==> src/rtl/cmul_share_arbiter_if.sv <==
// cmul_share_arbiter_if: requester, multiplier and response bundle
// slave = arbiter side, master = requesters/multiplier/sink side
interface cmul_share_arbiter_if #(
  parameter int NUM_REQ    = 4,
  parameter int DATA_WIDTH = 21,
  parameter int TWID_WIDTH = 16,
  parameter int ID_W       = $clog2(NUM_REQ),
  parameter int PW         = DATA_WIDTH + TWID_WIDTH + 1
);
  logic                          flush;
  logic [NUM_REQ-1:0]            req_valid;
  logic [NUM_REQ-1:0]            req_lock;
  logic [NUM_REQ-1:0]            req_ready;
  logic [NUM_REQ*DATA_WIDTH-1:0] req_a_r;
  logic [NUM_REQ*DATA_WIDTH-1:0] req_a_i;
  logic [NUM_REQ*TWID_WIDTH-1:0] req_b_r;
  logic [NUM_REQ*TWID_WIDTH-1:0] req_b_i;
  logic [DATA_WIDTH-1:0]         mul_a_r;
  logic [DATA_WIDTH-1:0]         mul_a_i;
  logic [TWID_WIDTH-1:0]         mul_b_r;
  logic [TWID_WIDTH-1:0]         mul_b_i;
  logic [PW-1:0]                 mul_c_r;
  logic [PW-1:0]                 mul_c_i;
  logic                          resp_valid;
  logic [ID_W-1:0]               resp_id;
  logic [PW-1:0]                 resp_c_r;
  logic [PW-1:0]                 resp_c_i;

  modport slave (
    input  flush, req_valid, req_lock,
    input  req_a_r, req_a_i, req_b_r, req_b_i,
    input  mul_c_r, mul_c_i,
    output req_ready,
    output mul_a_r, mul_a_i, mul_b_r, mul_b_i,
    output resp_valid, resp_id, resp_c_r, resp_c_i
  );

  modport master (
    output flush, req_valid, req_lock,
    output req_a_r, req_a_i, req_b_r, req_b_i,
    output mul_c_r, mul_c_i,
    input  req_ready,
    input  mul_a_r, mul_a_i, mul_b_r, mul_b_i,
    input  resp_valid, resp_id, resp_c_r, resp_c_i
  );
endinterface

==> src/rtl/cmul_share_arbiter.sv <==
// cmul_share_arbiter: round-robin share of one pipelined complex multiplier
// Optional burst lock enabled by defining CMUL_ARB_LOCK_EN
module cmul_share_arbiter #(
  parameter int NUM_REQ     = 4,
  parameter int DATA_WIDTH  = 21,
  parameter int TWID_WIDTH  = 16,
  parameter int MUL_LATENCY = 2
) (
  input logic                 clk,
  input logic                 rst_n,
  cmul_share_arbiter_if.slave bus
);
  localparam int ID_W = $clog2(NUM_REQ);
  localparam int TD   = MUL_LATENCY + 1;

  logic [ID_W-1:0]       r_ptr;
  logic [DATA_WIDTH-1:0] r_a_r;
  logic [DATA_WIDTH-1:0] r_a_i;
  logic [TWID_WIDTH-1:0] r_b_r;
  logic [TWID_WIDTH-1:0] r_b_i;
  logic [TD-1:0]         r_tv;
  logic [ID_W-1:0]       r_tid [TD];

  logic               w_hit;
  logic [ID_W-1:0]    w_id;
  logic [ID_W:0]      w_idx;
  logic [ID_W-1:0]    w_next;
  logic [ID_W-1:0]    w_ptr_d;
  logic [NUM_REQ-1:0] w_ready;

`ifdef CMUL_ARB_LOCK_EN
  typedef enum logic {ARB, LOCKED} state_t;
  state_t          r_state;
  logic [ID_W-1:0] r_owner;
  logic [ID_W-1:0] w_own_next;

  assign w_own_next = (r_owner == ID_W'(NUM_REQ - 1)) ?
                      '0 : r_owner + 1'b1;
`else
  logic w_unused_lock;
  assign w_unused_lock = ^bus.req_lock;
`endif

  // first valid requester at or after the pointer, wrapping
  always_comb begin
    w_hit = 1'b0;
    w_id  = '0;
    w_idx = '0;
    for (int k = 0; k < NUM_REQ; k++) begin
      w_idx = {1'b0, r_ptr} + (ID_W+1)'(k);
      if (w_idx >= (ID_W+1)'(NUM_REQ))
        w_idx = w_idx - (ID_W+1)'(NUM_REQ);
      if (!w_hit && bus.req_valid[w_idx[ID_W-1:0]]) begin
        w_hit = 1'b1;
        w_id  = w_idx[ID_W-1:0];
      end
    end
`ifdef CMUL_ARB_LOCK_EN
    if (r_state == LOCKED) begin
      w_hit = bus.req_valid[r_owner];
      w_id  = r_owner;
    end
`endif
    w_ready = '0;
    if (w_hit && rst_n)
      w_ready[w_id] = 1'b1;
  end

  assign w_next = (w_id == ID_W'(NUM_REQ - 1)) ? '0 : w_id + 1'b1;

  // next pointer: past the winner, or past the owner on a lock release
  always_comb begin
    w_ptr_d = r_ptr;
    if (w_hit)
      w_ptr_d = w_next;
`ifdef CMUL_ARB_LOCK_EN
    if (r_state == LOCKED && bus.flush)
      w_ptr_d = w_own_next;
`endif
  end

  // register winning operands onto the multiplier, zero when idle
  always_ff @(posedge clk or negedge rst_n) begin
    if (!rst_n) begin
      r_a_r <= '0;
      r_a_i <= '0;
      r_b_r <= '0;
      r_b_i <= '0;
      r_ptr <= '0;
    end else begin
      r_ptr <= w_ptr_d;
      if (w_hit) begin
        r_a_r <= bus.req_a_r[w_id*DATA_WIDTH +: DATA_WIDTH];
        r_a_i <= bus.req_a_i[w_id*DATA_WIDTH +: DATA_WIDTH];
        r_b_r <= bus.req_b_r[w_id*TWID_WIDTH +: TWID_WIDTH];
        r_b_i <= bus.req_b_i[w_id*TWID_WIDTH +: TWID_WIDTH];
      end else begin
        r_a_r <= '0;
        r_a_i <= '0;
        r_b_r <= '0;
        r_b_i <= '0;
      end
    end
  end

`ifdef CMUL_ARB_LOCK_EN
  // lock FSM: a locking transfer pins the grant to its owner
  always_ff @(posedge clk or negedge rst_n) begin
    if (!rst_n) begin
      r_state <= ARB;
      r_owner <= '0;
    end else if (bus.flush) begin
      r_state <= ARB;
    end else if (w_hit) begin
      r_state <= bus.req_lock[w_id] ? LOCKED : ARB;
      r_owner <= w_id;
    end
  end
`endif

  // tag pipe: new tag always enters, older tags die on flush
  always_ff @(posedge clk or negedge rst_n) begin
    if (!rst_n) begin
      r_tv <= '0;
      for (int k = 0; k < TD; k++)
        r_tid[k] <= '0;
    end else begin
      r_tv[0]  <= w_hit;
      r_tid[0] <= w_id;
      for (int k = 1; k < TD; k++) begin
        r_tv[k]  <= r_tv[k-1] & ~bus.flush;
        r_tid[k] <= r_tid[k-1];
      end
    end
  end

  assign bus.req_ready  = w_ready;
  assign bus.mul_a_r    = r_a_r;
  assign bus.mul_a_i    = r_a_i;
  assign bus.mul_b_r    = r_b_r;
  assign bus.mul_b_i    = r_b_i;
  assign bus.resp_valid = r_tv[TD-1] & ~bus.flush;
  assign bus.resp_id    = r_tid[TD-1];
  assign bus.resp_c_r   = bus.mul_c_r;
  assign bus.resp_c_i   = bus.mul_c_i;
endmodule
==> src/flat_wrapper.sv <==
// flat-port wrapper written by rule: the top's interface ports become plain ports
module cmul_share_arbiter_flat 
#(
  parameter int NUM_REQ     = 4,
  parameter int DATA_WIDTH  = 21,
  parameter int TWID_WIDTH  = 16,
  parameter int MUL_LATENCY = 2
)
  (clk, rst_n, bus_flush, bus_req_valid, bus_req_lock, bus_req_a_r, bus_req_a_i, bus_req_b_r, bus_req_b_i, bus_mul_c_r, bus_mul_c_i, bus_req_ready, bus_mul_a_r, bus_mul_a_i, bus_mul_b_r, bus_mul_b_i, bus_resp_valid, bus_resp_id, bus_resp_c_r, bus_resp_c_i);
  cmul_share_arbiter_if #(.NUM_REQ(NUM_REQ), .DATA_WIDTH(DATA_WIDTH), .TWID_WIDTH(TWID_WIDTH)) bus_i ();
  input logic clk;
  input logic rst_n;
  input wire logic [$bits(bus_i.flush)-1:0] bus_flush;
  input wire logic [$bits(bus_i.req_valid)-1:0] bus_req_valid;
  input wire logic [$bits(bus_i.req_lock)-1:0] bus_req_lock;
  input wire logic [$bits(bus_i.req_a_r)-1:0] bus_req_a_r;
  input wire logic [$bits(bus_i.req_a_i)-1:0] bus_req_a_i;
  input wire logic [$bits(bus_i.req_b_r)-1:0] bus_req_b_r;
  input wire logic [$bits(bus_i.req_b_i)-1:0] bus_req_b_i;
  input wire logic [$bits(bus_i.mul_c_r)-1:0] bus_mul_c_r;
  input wire logic [$bits(bus_i.mul_c_i)-1:0] bus_mul_c_i;
  output wire logic [$bits(bus_i.req_ready)-1:0] bus_req_ready;
  output wire logic [$bits(bus_i.mul_a_r)-1:0] bus_mul_a_r;
  output wire logic [$bits(bus_i.mul_a_i)-1:0] bus_mul_a_i;
  output wire logic [$bits(bus_i.mul_b_r)-1:0] bus_mul_b_r;
  output wire logic [$bits(bus_i.mul_b_i)-1:0] bus_mul_b_i;
  output wire logic [$bits(bus_i.resp_valid)-1:0] bus_resp_valid;
  output wire logic [$bits(bus_i.resp_id)-1:0] bus_resp_id;
  output wire logic [$bits(bus_i.resp_c_r)-1:0] bus_resp_c_r;
  output wire logic [$bits(bus_i.resp_c_i)-1:0] bus_resp_c_i;
  assign bus_i.flush = bus_flush;
  assign bus_i.req_valid = bus_req_valid;
  assign bus_i.req_lock = bus_req_lock;
  assign bus_i.req_a_r = bus_req_a_r;
  assign bus_i.req_a_i = bus_req_a_i;
  assign bus_i.req_b_r = bus_req_b_r;
  assign bus_i.req_b_i = bus_req_b_i;
  assign bus_i.mul_c_r = bus_mul_c_r;
  assign bus_i.mul_c_i = bus_mul_c_i;
  assign bus_req_ready = bus_i.req_ready;
  assign bus_mul_a_r = bus_i.mul_a_r;
  assign bus_mul_a_i = bus_i.mul_a_i;
  assign bus_mul_b_r = bus_i.mul_b_r;
  assign bus_mul_b_i = bus_i.mul_b_i;
  assign bus_resp_valid = bus_i.resp_valid;
  assign bus_resp_id = bus_i.resp_id;
  assign bus_resp_c_r = bus_i.resp_c_r;
  assign bus_resp_c_i = bus_i.resp_c_i;
  cmul_share_arbiter #(.NUM_REQ(NUM_REQ), .DATA_WIDTH(DATA_WIDTH), .TWID_WIDTH(TWID_WIDTH), .MUL_LATENCY(MUL_LATENCY)) u_core (.clk(clk), .rst_n(rst_n), .bus(bus_i));
endmodule
==> config.mk <==
export PLATFORM = ihp-sg13g2
export DESIGN_NAME = cmul_share_arbiter_flat
export DESIGN_NICKNAME = d
export VERILOG_FILES = /design/src/rtl/cmul_share_arbiter_if.sv /design/src/rtl/cmul_share_arbiter.sv /design/src/flat_wrapper.sv
export SDC_FILE = /design/constraint.sdc
export NUM_CORES = 1
export LEC_CHECK = 0
export BUFFER_PORTS_ARGS = -buffer_cell sg13g2_buf_2
export CORE_UTILIZATION = 44
export DETAILED_ROUTE_END_ITERATION = 10
export MAX_ROUTING_LAYER = Metal4
export PLACE_DENSITY = 0.95
export SYNTH_ARGS = -nofsm -noshare
export SYNTH_HDL_FRONTEND = slang
export SYNTH_SLANG_ARGS = --single-unit
==> constraint.sdc <==
create_clock -name clk -period 3.4 [get_ports clk]
set_clock_uncertainty 0.2 [all_clocks]
set_input_delay 0.68 -clock clk [delete_from_list [all_inputs] [get_ports clk]]
set_output_delay 0.68 -clock clk [all_outputs]
set_load 0.01 [all_outputs]
Word-level counts from Yosys, hierarchy flattened. Index checks and enable logic that the tools add are counted.

Flip-flop bits (word level): 85. Latch bits: 0. RAM bits: 0. Memory bits (read-only): 0. Output and inout port bits: 157. Word-level logic and storage cells: 73. Memories kept: 0.

Add/sub/neg operators: 8. Multiply operators: 1. Divide/modulo/power cells: 0. Magnitude comparators: 10. Equality and inequality tests: 1. Shift operators: 4. Multiplexer cells: 28. Bitwise logic cells: 4. Reduce and logical (&&, ||, !) cells: 8.

Operator list (number): 84-bit by 8-bit indexed part select with 21-bit output (2); 64-bit by 7-bit indexed part select with 16-bit output (2); 21-bit 2-to-1 mux (2); 16-bit 2-to-1 mux (2); 2-bit 2-to-1 mux (9); 2-bit by 3-bit less-than comparator with 1-bit output (second input constant) (5); 3-bit greater-or-equal comparator (second input constant) (3); 1-bit 2-to-1 mux (9); 1-bit binary-select mux with 2-bit select (4); 2-bit by 1-bit subtractor with 2-bit output (second input constant) (4); 2-bit by 5-bit multiplier with 7-bit output (second input constant) (1); 2-bit by 2-bit adder with 3-bit output (second input constant) (2); 1-bit logical AND (5); 4-bit 2-to-1 mux (1); 2-bit by 1-bit adder with 3-bit output (second input constant) (1); 1-bit bitwise AND (3); 2-bit by 3-bit greater-or-equal comparator with 1-bit output (second input constant) (1); 1-bit logical NOT (3); 2-bit by 1-bit adder with 2-bit output (second input constant) (1); 1-bit demux with 2-bit select (1); 2-bit == test (second input constant) (1); 2-bit by 1-bit greater-or-equal comparator with 1-bit output (second input constant) (1); 1-bit inverter (1).

Longest topological paths before layout. Gate-level depths: netlist (run 1).

Depth after elaboration: 19. Gate-level depth with buffers: 10. Mapped depth without buffers: 6.

Least setup slack after synthesis (run 1). OpenSTA, ideal clock, no wires.

Kind: input-to-output. Start: in bus_req_valid[3]. End: out bus_req_ready[1]. Arrival time: 1.400 ns. Path slack: 1.120 ns. Stages: 8. Path through: nand3b_1 -> a21o_1 -> buf_2 -> nand2_2 -> inv_4 -> buf_8 -> buf_8 -> nor3_1.

Word-level cells in the longest chain between the ends: 17. Elaborated cells on any way between the ends: 29. Classes of those cells: order compare (2); mux (19); reduce/logical (8).

Ends and longest elaborated chain: start: declaration (line flat_wrapper.sv:14) `input wire logic [$bits(bus_i.req_valid)-1:0] bus_req_valid;`; 1-bit binary-select mux with 2-bit select (line cmul_share_arbiter.sv:53) `if (!w_hit && bus.req_valid[w_idx[ID_W-1:0]]) begin`; 1-bit 2-to-1 mux (not written as such) (line cmul_share_arbiter.sv:53); 1-bit 2-to-1 mux (line cmul_share_arbiter.sv:53); 1-bit logical NOT (line cmul_share_arbiter.sv:53); 1-bit logical AND (line cmul_share_arbiter.sv:53); 1-bit 2-to-1 mux (line cmul_share_arbiter.sv:53); 1-bit logical NOT (line cmul_share_arbiter.sv:53); 1-bit logical AND (line cmul_share_arbiter.sv:53); [2 not listed]; 1-bit logical AND (line cmul_share_arbiter.sv:53); 2-bit 2-to-1 mux (*) (line cmul_share_arbiter.sv:53); named net u_core.w_id[1] (line cmul_share_arbiter.sv:25) `logic [ID_W-1:0] w_id;`; 2-bit by 3-bit less-than comparator with 1-bit output (not written as such) or 2-bit by 1-bit greater-or-equal comparator with 1-bit output (tied branches) (line cmul_share_arbiter.sv:66) `w_ready[w_id] = 1'b1;`; 1-bit logical AND (not written as such) (line cmul_share_arbiter.sv:66); 1-bit 2-to-1 mux (not written as such) (line cmul_share_arbiter.sv:66); 1-bit demux with 2-bit select (*) (line cmul_share_arbiter.sv:66); 4-bit 2-to-1 mux (*) (line cmul_share_arbiter.sv:65) `if (w_hit && rst_n)`; end: declaration (line flat_wrapper.sv:22) `output wire logic [$bits(bus_i.req_ready)-1:0] bus_req_ready;`.

The timed path passes the listed nets; every way through them passes the cells marked *. The select of a mux whose other input is x is not followed.

Final worst setup path (run 1).
Start: in bus_req_valid[3]. End: out bus_req_ready[1].

Word-level cells in the longest chain between the ends: 17. Elaborated cells on any way between the ends: 29. Classes of those cells: order compare (2); mux (19); reduce/logical (8).

Ends and longest elaborated chain (line): 1-bit binary-select mux with 2-bit select (cmul_share_arbiter.sv:53); 1-bit 2-to-1 mux (not written as such) (cmul_share_arbiter.sv:53); 1-bit 2-to-1 mux (cmul_share_arbiter.sv:53); 1-bit logical NOT (cmul_share_arbiter.sv:53); 1-bit logical AND (cmul_share_arbiter.sv:53); 1-bit 2-to-1 mux (cmul_share_arbiter.sv:53); 1-bit logical NOT (cmul_share_arbiter.sv:53); 1-bit logical AND (cmul_share_arbiter.sv:53); 1-bit 2-to-1 mux (cmul_share_arbiter.sv:53); 1-bit logical NOT (cmul_share_arbiter.sv:53); 1-bit logical AND (cmul_share_arbiter.sv:53); 2-bit 2-to-1 mux (cmul_share_arbiter.sv:53); 2-bit by 3-bit less-than comparator with 1-bit output (not written as such) or 2-bit by 1-bit greater-or-equal comparator with 1-bit output (tied branches) (cmul_share_arbiter.sv:66); 1-bit logical AND (not written as such) (cmul_share_arbiter.sv:66); 1-bit 2-to-1 mux (not written as such) (cmul_share_arbiter.sv:66); 1-bit demux with 2-bit select (cmul_share_arbiter.sv:66); 4-bit 2-to-1 mux (*) (cmul_share_arbiter.sv:65).

Mark *: on every way between the ends. The rest lies on a longest branch, timed or not. The select of a mux whose other input is x is not followed.

==> results of run 1 <==
-- worst register-to-register path: stages (launching register included) --
cell and delay, ns:
dfrbpq_1 0.23, or2_1 0.15, a21oi_1 0.08, or3_1 0.12, buf_1 0.18, buf_1 0.19, buf_1 0.16, buf_1 0.13
buf_1 0.14, buf_1 0.20, a21oi_1 0.10, a21o_1 0.13
-- final timing paths --
path                       slack, ns                          endpoint  cells after the start                   startpoint
setup / recovery                0.89                  bus_req_ready[1]                      8             bus_req_valid[3]
hold / removal                  0.06          u_core.r_tv[2]$_DFF_PN0_                      1     u_core.r_tv[1]$_DFF_PN0_
setup reg to reg                1.28  u_core.bus.mul_a_r[10]$_DFF_PN0_                     11  u_core.r_ptr[1]$_DFFE_PN0P_
hold reg to reg                 0.06          u_core.r_tv[2]$_DFF_PN0_                      1     u_core.r_tv[1]$_DFF_PN0_
max in group asynchronous       1.82   u_core.bus.mul_a_r[5]$_DFF_PN0_                      4                        rst_n
min in group asynchronous       0.43  u_core.bus.mul_a_r[16]$_DFF_PN0_                      1                        rst_n
-- where the power goes --
| part | total [W] | switching [W] | internal, W |
|---|---|---|---|
| Clock | 0.00105 | 0.000340 | 0.000713 |
| Sequential | 0.00205 | 0.0000811 | 0.00197 |
| Combinational | 0.00188 | 0.000999 | 0.000884 |
-- state kept, by name (all words and copies together), names as in the netlist --
signal,count
u_core.bus.mul_a_i,21
u_core.bus.mul_a_r,21
u_core.bus.mul_b_i,16
u_core.bus.mul_b_r,16
u_core.r_tid,4
u_core.r_tv,3
u_core.bus.resp_id,2
u_core.r_ptr,2
-- area by class of cell --
type	instances	share of cell area (%)
clock buffer	17	5.403
clock inverter	11	0.4317
inverter	5	0.2486
multi-input combinational	401	33.16
sequential	85	30.02
timing repair buffer	484	30.73
-- routing by layer --
layer | global-route usage (%) | up-vias
Metal1 | - | 2963
Metal2 | 30.16 | 2786
Metal3 | 19.74 | 215
Metal4 | 0.6380 | 0
Metal5 | - | -
-- stage by stage --
step           hold slack, ns  std cells  setup slack [ns]  utilization [%]  total power, W
2_1_floorplan        -0.01642        630             1.120                -        0.003203
3_3_place_gp         -0.01618        971            0.8863            58.67        0.003863
3_5_place_dp         -0.01578        971            0.8256            58.67        0.003905
4_1_cts               0.06241       1003            0.8769            62.62        0.005003
5_1_grt               0.07246       1003            0.7671            62.62        0.005218
6_report              0.05987       1003            0.8877            62.62        0.004988
-- layout by cell type, fill, tap and decap left out, types with 2 or more instances in the layout --
cell / synthesis / final
dlygate4sd3_1: 0 / 4
a21o_1: 76 / 76
buf_16: 0 / 16
nor2b_1: 3 / 3
dfrbpq_1: 85 / 85
nand2_1: 2 / 2
buf_2: 31 / 389
nor3_1: 3 / 3
nand2b_1: 4 / 4
mux2_1: 74 / 74
a21oi_1: 77 / 77
or2_1: 2 / 2
nand3_1: 75 / 75
nand3b_1: 2 / 2
buf_1: 94 / 90
o21ai_1: 75 / 75
nor2_1: 3 / 3
inv_1: 3 / 14
-- cell families after synthesis --
| kind of cell | after synthesis | share of synthesized area, % |
|---|---|---|
| compound gates | 228 | 23.42 |
| mux | 74 | 13.41 |
| buf+inv | 144 | 12.45 |
| simple gates | 98 | 8.972 |
| flops | 85 | 41.60 |
| xor+xnor | 1 | 0.1450 |
==> results.toml, run 1 <==
[worst_setup_path]
required_time_at_the_endpoint_of_the_critical_path_ns = 2.52
timing.critical_path.arrival_ns = 1.63
crit_buf_inv = 4
crit_path_max_incr_delay_ns = 0.22
critical_path_class = "in -> out"
cp_cell_sequence = "buf_2 > or2_1 > and3_1 > nand2_2 > inv_4 > buf_1 > nor3_1 > buf_2"
startpoint_type = "input port"
critPathMaxFanout = 7
critPathTopFamily = "simple AND/OR/NAND/NOR gates"
critical_path.slowest_cell = "and3_1"
critPathCaptureType = "primary output"
crit_path_frequent_cell = "buf_2"

[route]
wl_metal3_um = 14780
drcViolationCount = 0
wl_per_cell_um = 33.54
total_via_count_in_the_routed_design = 5964
drt-pass1-iter-count = 5
wirelength_um = 33640
viasPerCell = 5.946
top_layer = "Metal4"
detail_route.iter0.violations = 467
drt.antenna.violating_nets = 0
detailroute.wirelength.metal4_um = 1340
wirelength_metal2_um = 17520

[finish]
final.fill_count = 1086
post_route_cells_drive_above_1_share_pct = 40.98
final-seq-area_um2 = 4164
multi_input_area_um2 = 4600
finish.net_count = 1377
area_added_between_synthesis_and_finish_pct = 38.55
final_cell_area_um2 = 13870
n_antenna_cell = 0

[sta]
hold_viol = 0
drv_fanout = 1
setup-tns-final_ns = 0
max_slew.worst_pin.slew_ns = 0.3551
finalSetupViolations = 0
post-route-period-util_pct = 73.89
final_period_minus_worst_setup_slack_ns = 2.512
fmax_mhz = 398.0
relative_slew_slack_pct = 85.84
grt_setup_unrepaired = "no"
final-max-slew-violation-count = 0

[clocking]
cts-buffers-inserted = 17
latest_clock_arrival_within_the_worst_skew_pair_ns = 0.29
max-clock-path-buffers = 2
tritoncts = "built"
clock_sink_count = 85
ctsResizeCount = 0
htree_num_levels = 4
clk_root_buf = "buf_8"
cts-hold-fix-buffers = 4
clk_pin_slew_worst_paths_ns = 0.03
buffers_inserted_during_post_cts_setup_optimization = 0

[logic_synthesis]
synthesis.nets = 1013
yosysTopAreaCellShare_pct = 41.60
yosys_register_bits = 85
seq_area_frac_synth_pct = 41.60
mean_area_per_synthesized_cell_um2 = 15.89
synthCells = 630
post_synth_main_area_contributors = "dfrbpq_1 (42%), mux2_1 (13%), a21o_1 (9.6%), a21oi_1 (7.0%), buf_1 (6.8%)"
yosys.cell_types.count = 25
cell_with_the_most_instances_after_synthesis = "buf_1"
synth_largest_area_cell = "dfrbpq_1"
synth.yosys.warnings = 1
yosys-top-cells-count = "buf_1 (94), dfrbpq_1 (85), a21oi_1 (77)"
synth_area_um2 = 10010
postSynth.topFlopCell = "dfrbpq_1"

[floorplanning]
tapCellCount = 0
floorplan.rows = 39
fp.dieArea_um2 = 34530
initial_utilization_pct = 45.20
chip_width_um = 185.8
top_level_i_o_count = 540
core_area_um2 = 22150
dieHeight_um = 185.8

[grt]
first_global_vias = 6239
antenna_violations_before_repair = 0
grt_pass1_wl_um = 47360
globalRouteOverflowTotal = 0
grt_max_degree = 17
grt_usage_pct = 17.09

[placed_design]
gp_congestion = 0.7095
postPlaceCellArea_um2 = 12990
hpwl_um = 28300
io_buffers = 383

[hold_path]
min_path_type = "reg -> reg"

[power]
pwr_density_cell_nw_per_um2 = 359.6
pleak_nw = 640.2
worst_ir_drop_vdd_uv = 4274

[outcome]
failed_checks = "fanout limit"
outcome = "complete, but fails checks"

[job]
maxCapViolations = 0
Note: power is estimated with default switching activity, not from simulation.
==> run 2, diff against run 1 <==
- ABC_AREA: not set -> 1
- CORE_UTILIZATION: 44 -> 39
- PLACE_DENSITY: 0.95 -> 0.87
- clock period: 3.4 -> 2.1 ns (I/O delays scaled with it)
==> results.toml, run 2 <==
[clocking]
cts-buffers-inserted = 17
max-clock-path-buffers = 2
clock_sink_count = 85
latest_clock_arrival_within_the_worst_skew_pair_ns = 0.29
clk_root_buf = "buf_8"
clk_pin_slew_worst_paths_ns = 0.03
tritoncts = "built"
htree_num_levels = 4

[job]
maxCapViolations = 0

[grt]
globalRouteOverflowTotal = 0
first_global_vias = 7203
antenna_violations_before_repair = 0
grt_usage_pct = 15.05
grt_max_degree = 17
grt_pass1_wl_um = 52100

[sta]
finalSetupViolations = 0
max_slew.worst_pin.slew_ns = 0.2479
drv_fanout = 1
final_period_minus_worst_setup_slack_ns = 2.091
fin_worst_hold_slack_ns = -0.002143
grt_setup_unrepaired = "yes"
relative_slew_slack_pct = 90.11
final-max-slew-violation-count = 0
fmax_mhz = 478.2
hold_viol = 1
post-route-period-util_pct = 99.57

[logic_synthesis]
post_synth_main_area_contributors = "dfrbpq_1 (37%), nand3_1 (18%), nand2_1 (16%), buf_1 (5.9%), nor2b_2 (5.7%)"
yosys-top-cells-count = "nand2_1 (247), nand3_1 (225), buf_1 (93)"
synth_largest_area_cell = "dfrbpq_1"
cell_with_the_most_instances_after_synthesis = "nand2_1"
yosysTopAreaCellShare_pct = 36.69
synthCells = 898
yosys_register_bits = 85
yosys.cell_types.count = 21
synthesis.nets = 1281
mean_area_per_synthesized_cell_um2 = 12.64
seq_area_frac_synth_pct = 36.69
synth_area_um2 = 11350
synth.yosys.warnings = 1
postSynth.topFlopCell = "dfrbpq_1"

[finish]
leading_cell_type_in_the_layout_fill_and_taps_excluded = "buf_2"
final_core_util_pct = 55.28
finish.net_count = 1695
commonest_cells_after_routing_fill_and_taps_aside = "buf_2 (412), nand2_1 (238), nand3_1 (225), buf_1 (111), dfrbpq_1 (83)"
n_antenna_cell = 0
area_added_between_synthesis_and_finish_pct = 37.67
post_route_cells_drive_above_1_share_pct = 40.27

[worst_setup_path]
timing.rr.start = "u_core.r_ptr[0]$_DFFE_PN0P_"
reg2reg_setup_slack_ns = 0.13
crit_path_frequent_cell = "nand2_2"
r2r_cells = 17
critical_path.slowest_cell = "dfrbpq_2"
crit_path_max_incr_delay_ns = 0.20
required_time_at_the_endpoint_of_the_critical_path_ns = 1.48
critPathMaxFanout = 8
cp_cell_sequence = "buf_8 > inv_8 > nand2_2 > nand2_2 > buf_2 > nor2_2 > nor2_2 > nand2_2 > nor2b_2 > nor2b_2 > buf_1 > nor3_2 > buf_2"
timing.critical_path.arrival_ns = 1.47
critPathCaptureType = "primary output"
critical_path_class = "reg -> out"
worst_r2r_endpoint = "u_core.bus.mul_a_r[3]$_DFF_PN0_"
startpoint_type = "register"

[outcome]
failed_checks = "hold timing, fanout limit"
outcome = "complete, but fails checks"

[hold_path]
worst_hold_startpoint = "u_core.r_tid[3]$_DFF_PN0_"
timing.hold.worst_endpoint = "u_core.bus.resp_id[1]$_DFF_PN0_"
min_path_type = "reg -> reg"
timing.hold.worst_path_depth = 0

[route]
wl_per_cell_um = 27.46
total_via_count_in_the_routed_design = 7227
wirelength_um = 36280
viasPerCell = 5.471
drt-pass1-iter-count = 4
drt.antenna.violating_nets = 0
detail_route.iter0.violations = 324
drcViolationCount = 0

[floorplanning]
dieHeight_um = 205.6
core_area_um2 = 28260
floorplan.rows = 44
top_level_i_o_count = 540
fp.dieArea_um2 = 42270
chip_width_um = 205.6
tapCellCount = 0
initial_utilization_pct = 40.16

[placed_design]
gp_congestion = 0.7201
io_buffers = 383
hpwl_um = 30500
==> run 2: cell count changes after synthesis, sizes merged, moves of 74 or more <==
| cell | before | now |
|---|---|---|
| a21o | 76 | 0 |
| a21oi | 77 | 1 |
| nor2b | 3 | 79 |
| o21ai | 75 | 1 |
| mux2 | 74 | 0 |
| nand2 | 3 | 253 |
| nand3 | 75 | 225 |
| nor2 | 4 | 92 |
==> run 2: worst max-delay path, delay by kind of cell (launching register included) <==
kind	cells	cell delay (ns)
buffers and inverters	5	0.43
flip-flops	1	0.20
AND/OR/NAND/NOR	8	0.55
==> run 2: kinds of logic after synthesis <==
group | after synthesis | synth area share, %
AO/OA/AOI/OAI | 2 | 0.2078
XOR/XNOR | 2 | 0.2558
buffers and inverters | 156 | 14.20
flip-flops | 85 | 36.69
AND/OR/NAND/NOR | 653 | 48.65
==> run 2: area by class of cell <==
class,instances,area [um^2]
clock buffer,17,749.3
clock inverter,11,59.88
fill,1634,12640
inverter,9,65.32
multi-input combinational,657,5657
sequential,85,4168
timing repair buffer,542,4924
==> run 2: routing by layer <==
layer	track usage (%)	vias to the layer above	wire length [um]
Metal1	-	3718	-
Metal2	27.44	3217	19550
Metal3	16.28	292	15020
Metal4	1.083	0	1709
Metal5	-	-	0
==> run 2: how the worst max path moves through the flow <==
stage / start / end / slack (ns) / depth (start not counted)
6_report: u_core.r_ptr[0]$_DFFE_PN0P_ / bus_req_ready[2] / 0.009 / 13
3_3_place_gp: bus_req_valid[2] / u_core.bus.mul_b_i[10]$_DFF_PN0_ / -0.08 / 14
4_1_cts: u_core.r_ptr[0]$_DFFE_PN0P_ / bus_req_ready[3] / 0.03 / 13
5_1_grt: u_core.r_ptr[0]$_DFFE_PN0P_ / bus_req_ready[2] / -0.1 / 13
3_5_place_dp: bus_req_valid[3] / u_core.bus.mul_b_i[10]$_DFF_PN0_ / -0.12 / 15
2_1_floorplan: bus_req_valid[3] / bus_req_ready[0] / 0.18 / 13
==> run 2: timing repair <==
action                                  4_1_cts  5_1_grt
pin swaps                                     3       16
setup buffers                                 5       16
hold buffers                                  3        0
gates resized for setup                       6       32
endpoints found under the setup margin       10       69
hold endpoints to repair                      3        0
==> run 2: per-stage QoR <==
stage	hold WS (ns)	cell area (um^2)	setup TNS (ns)	worst slack, ns	instances
floorplan	-0.01642	11350	0	0.1831	898
global placement	-0.01584	14470	-0.5951	-0.07950	1269
detailed placement	-0.01452	14470	-2.908	-0.1236	1269
CTS	0.0003954	15400	0	0.03293	1305
global route	0.006360	15620	-0.3949	-0.09977	1321
finish	-0.002143	15620	0	0.008929	1321
Power of run 2 is left out: the tool's default activity adds up to more than one toggle a clock period on the data nets, which glitch-free logic cannot reach.
==> run 3, diff against run 2 <==
- MAX_ROUTING_LAYER: Metal4 -> not set
==> results.toml, run 3 (synthesis results as in run 2) <==
[outcome]
outcome = "complete, but fails checks"
failed_checks = "hold timing, fanout limit"

[finish]
leading_cell_type_in_the_layout_fill_and_taps_excluded = "buf_2"
n_antenna_cell = 0
multi_input_area_um2 = 5672
final-seq-area_um2 = 4168
final_cell_area_um2 = 15650
post_route_cells_drive_above_1_share_pct = 40.70
commonest_cells_after_routing_fill_and_taps_aside = "buf_2 (413), nand2_1 (235), nand3_1 (225), buf_1 (111), dfrbpq_1 (83)"
finish.net_count = 1696
area_added_between_synthesis_and_finish_pct = 37.89
final.fill_count = 1630

[floorplanning]
dieHeight_um = 205.6
initial_utilization_pct = 40.16
fp.dieArea_um2 = 42270
chip_width_um = 205.6
top_level_i_o_count = 540
floorplan.rows = 44
tapCellCount = 0
core_area_um2 = 28260

[clocking]
tritoncts = "built"
clk_root_buf = "buf_8"
clock_sink_count = 85
max-clock-path-buffers = 2
cts-buffers-inserted = 17
htree_num_levels = 4
clk_pin_slew_worst_paths_ns = 0.03
latest_clock_arrival_within_the_worst_skew_pair_ns = 0.29

[route]
detail_route.iter0.violations = 331
wirelength_um = 36220
total_via_count_in_the_routed_design = 7269
drt.antenna.violating_nets = 0
drcViolationCount = 0
drt-pass1-iter-count = 4
wl_per_cell_um = 27.39
viasPerCell = 5.498

[worst_setup_path]
cp-startpoint = "u_core.r_ptr[0]$_DFFE_PN0P_"
critical_path_class = "reg -> out"
timing.rr.start = "u_core.r_ptr[0]$_DFFE_PN0P_"
required_time_at_the_endpoint_of_the_critical_path_ns = 1.48
startpoint_type = "register"
timing.critical_path.arrival_ns = 1.45
critPathCaptureType = "primary output"
critPathMaxFanout = 3

[job]
maxCapViolations = 0

[placed_design]
io_buffers = 383
postPlaceCellArea_um2 = 14470
gp_congestion = 0.5714
hpwl_um = 30500

[grt]
antenna_violations_before_repair = 0
first_global_vias = 7142
grt_pass1_wl_um = 51720
globalRouteOverflowTotal = 0
grt_usage_pct = 10.84
grt_max_degree = 17

[sta]
fmax_mhz = 482.3
drv_fanout = 1
grt_setup_unrepaired = "yes"
max_slew.worst_pin.slew_ns = 0.2393
fin_worst_hold_slack_ns = -0.001934
hold_viol = 1
final_period_minus_worst_setup_slack_ns = 2.073
finalSetupViolations = 0
post-route-period-util_pct = 98.73
relative_slew_slack_pct = 90.45
final-max-slew-violation-count = 0

[hold_path]
worst_hold_startpoint = "u_core.r_tid[3]$_DFF_PN0_"
min_path_type = "reg -> reg"
==> run 3: cell count changes in the layout (fill, tap and decap cells not counted) <==
cell and delta:
nand2_1 -3, nand2_2 +3, buf_2 +1, inv_1 -1, inv_2 +1, nor2_1 -1, nor2_2 +1
==> run 3: critical path, stage by stage, from the launching register on <==
cell      delay [ns]
dfrbpq_2        0.20
buf_1           0.08
xnor2_1         0.13
nand2_2         0.07
buf_2           0.08
nand2_2         0.06
nand2_2         0.05
nand2_1         0.07
nor2b_2         0.06
nor2b_2         0.06
buf_2           0.09
nor3_2          0.11
buf_2           0.12
==> run 3: stage by stage <==
step / setup TNS [ns] / instances / setup slack, ns / utilization [%]
floorplan: 0 / 898 / 0.1831 / -
global placement: -0.5951 / 1269 / -0.07950 / 51.21
detailed placement: -2.908 / 1269 / -0.1236 / 51.21
CTS: 0 / 1305 / 0.03293 / 54.47
global route: -0.5303 / 1322 / -0.08829 / 55.37
finish: 0 / 1322 / 0.02667 / 55.37
==> run 3: final cells by class <==
| class | count | area share [%] |
|---|---|---|
| sequential | 85 | 26.63 |
| inverter | 9 | 0.4290 |
| timing repair buffer | 543 | 31.52 |
| clock inverter | 11 | 0.3826 |
| multi-input combinational | 657 | 36.24 |
| clock buffer | 17 | 4.788 |
==> run 3: timing repair <==
| item | CTS | global route |
|---|---|---|
| resized for setup | 6 | 38 |
| hold endpoints to repair | 3 | 0 |
| endpoints found under the setup margin | 10 | 69 |
| hold buffers | 3 | 0 |
| setup buffers | 5 | 17 |
| gates cloned | 0 | 0 |
| pin swaps | 3 | 17 |
==> run 3: layer usage <==
metal	routed length [um]	GRT usage [%]
Metal2	19350	27.27
Metal3	15020	16.36
Metal4	1823	0.9779
Metal5	18	0
==> run 3: worst paths after layout <==
kind	to	slack [ns]	cells after the start
hold reg to reg	u_core.bus.resp_id[1]$_DFF_PN0_	-0.002	0
setup reg to reg	u_core.bus.mul_a_i[2]$_DFF_PN0_	0.13	17
hold / removal	u_core.bus.resp_id[1]$_DFF_PN0_	-0.002	0
min in group asynchronous	u_core.bus.mul_a_i[12]$_DFF_PN0_	0.19	1
setup / recovery	bus_req_ready[2]	0.03	12
max in group asynchronous	u_core.bus.mul_b_i[13]$_DFF_PN0_	0.91	4
Power of run 3 is left out for the same reason.
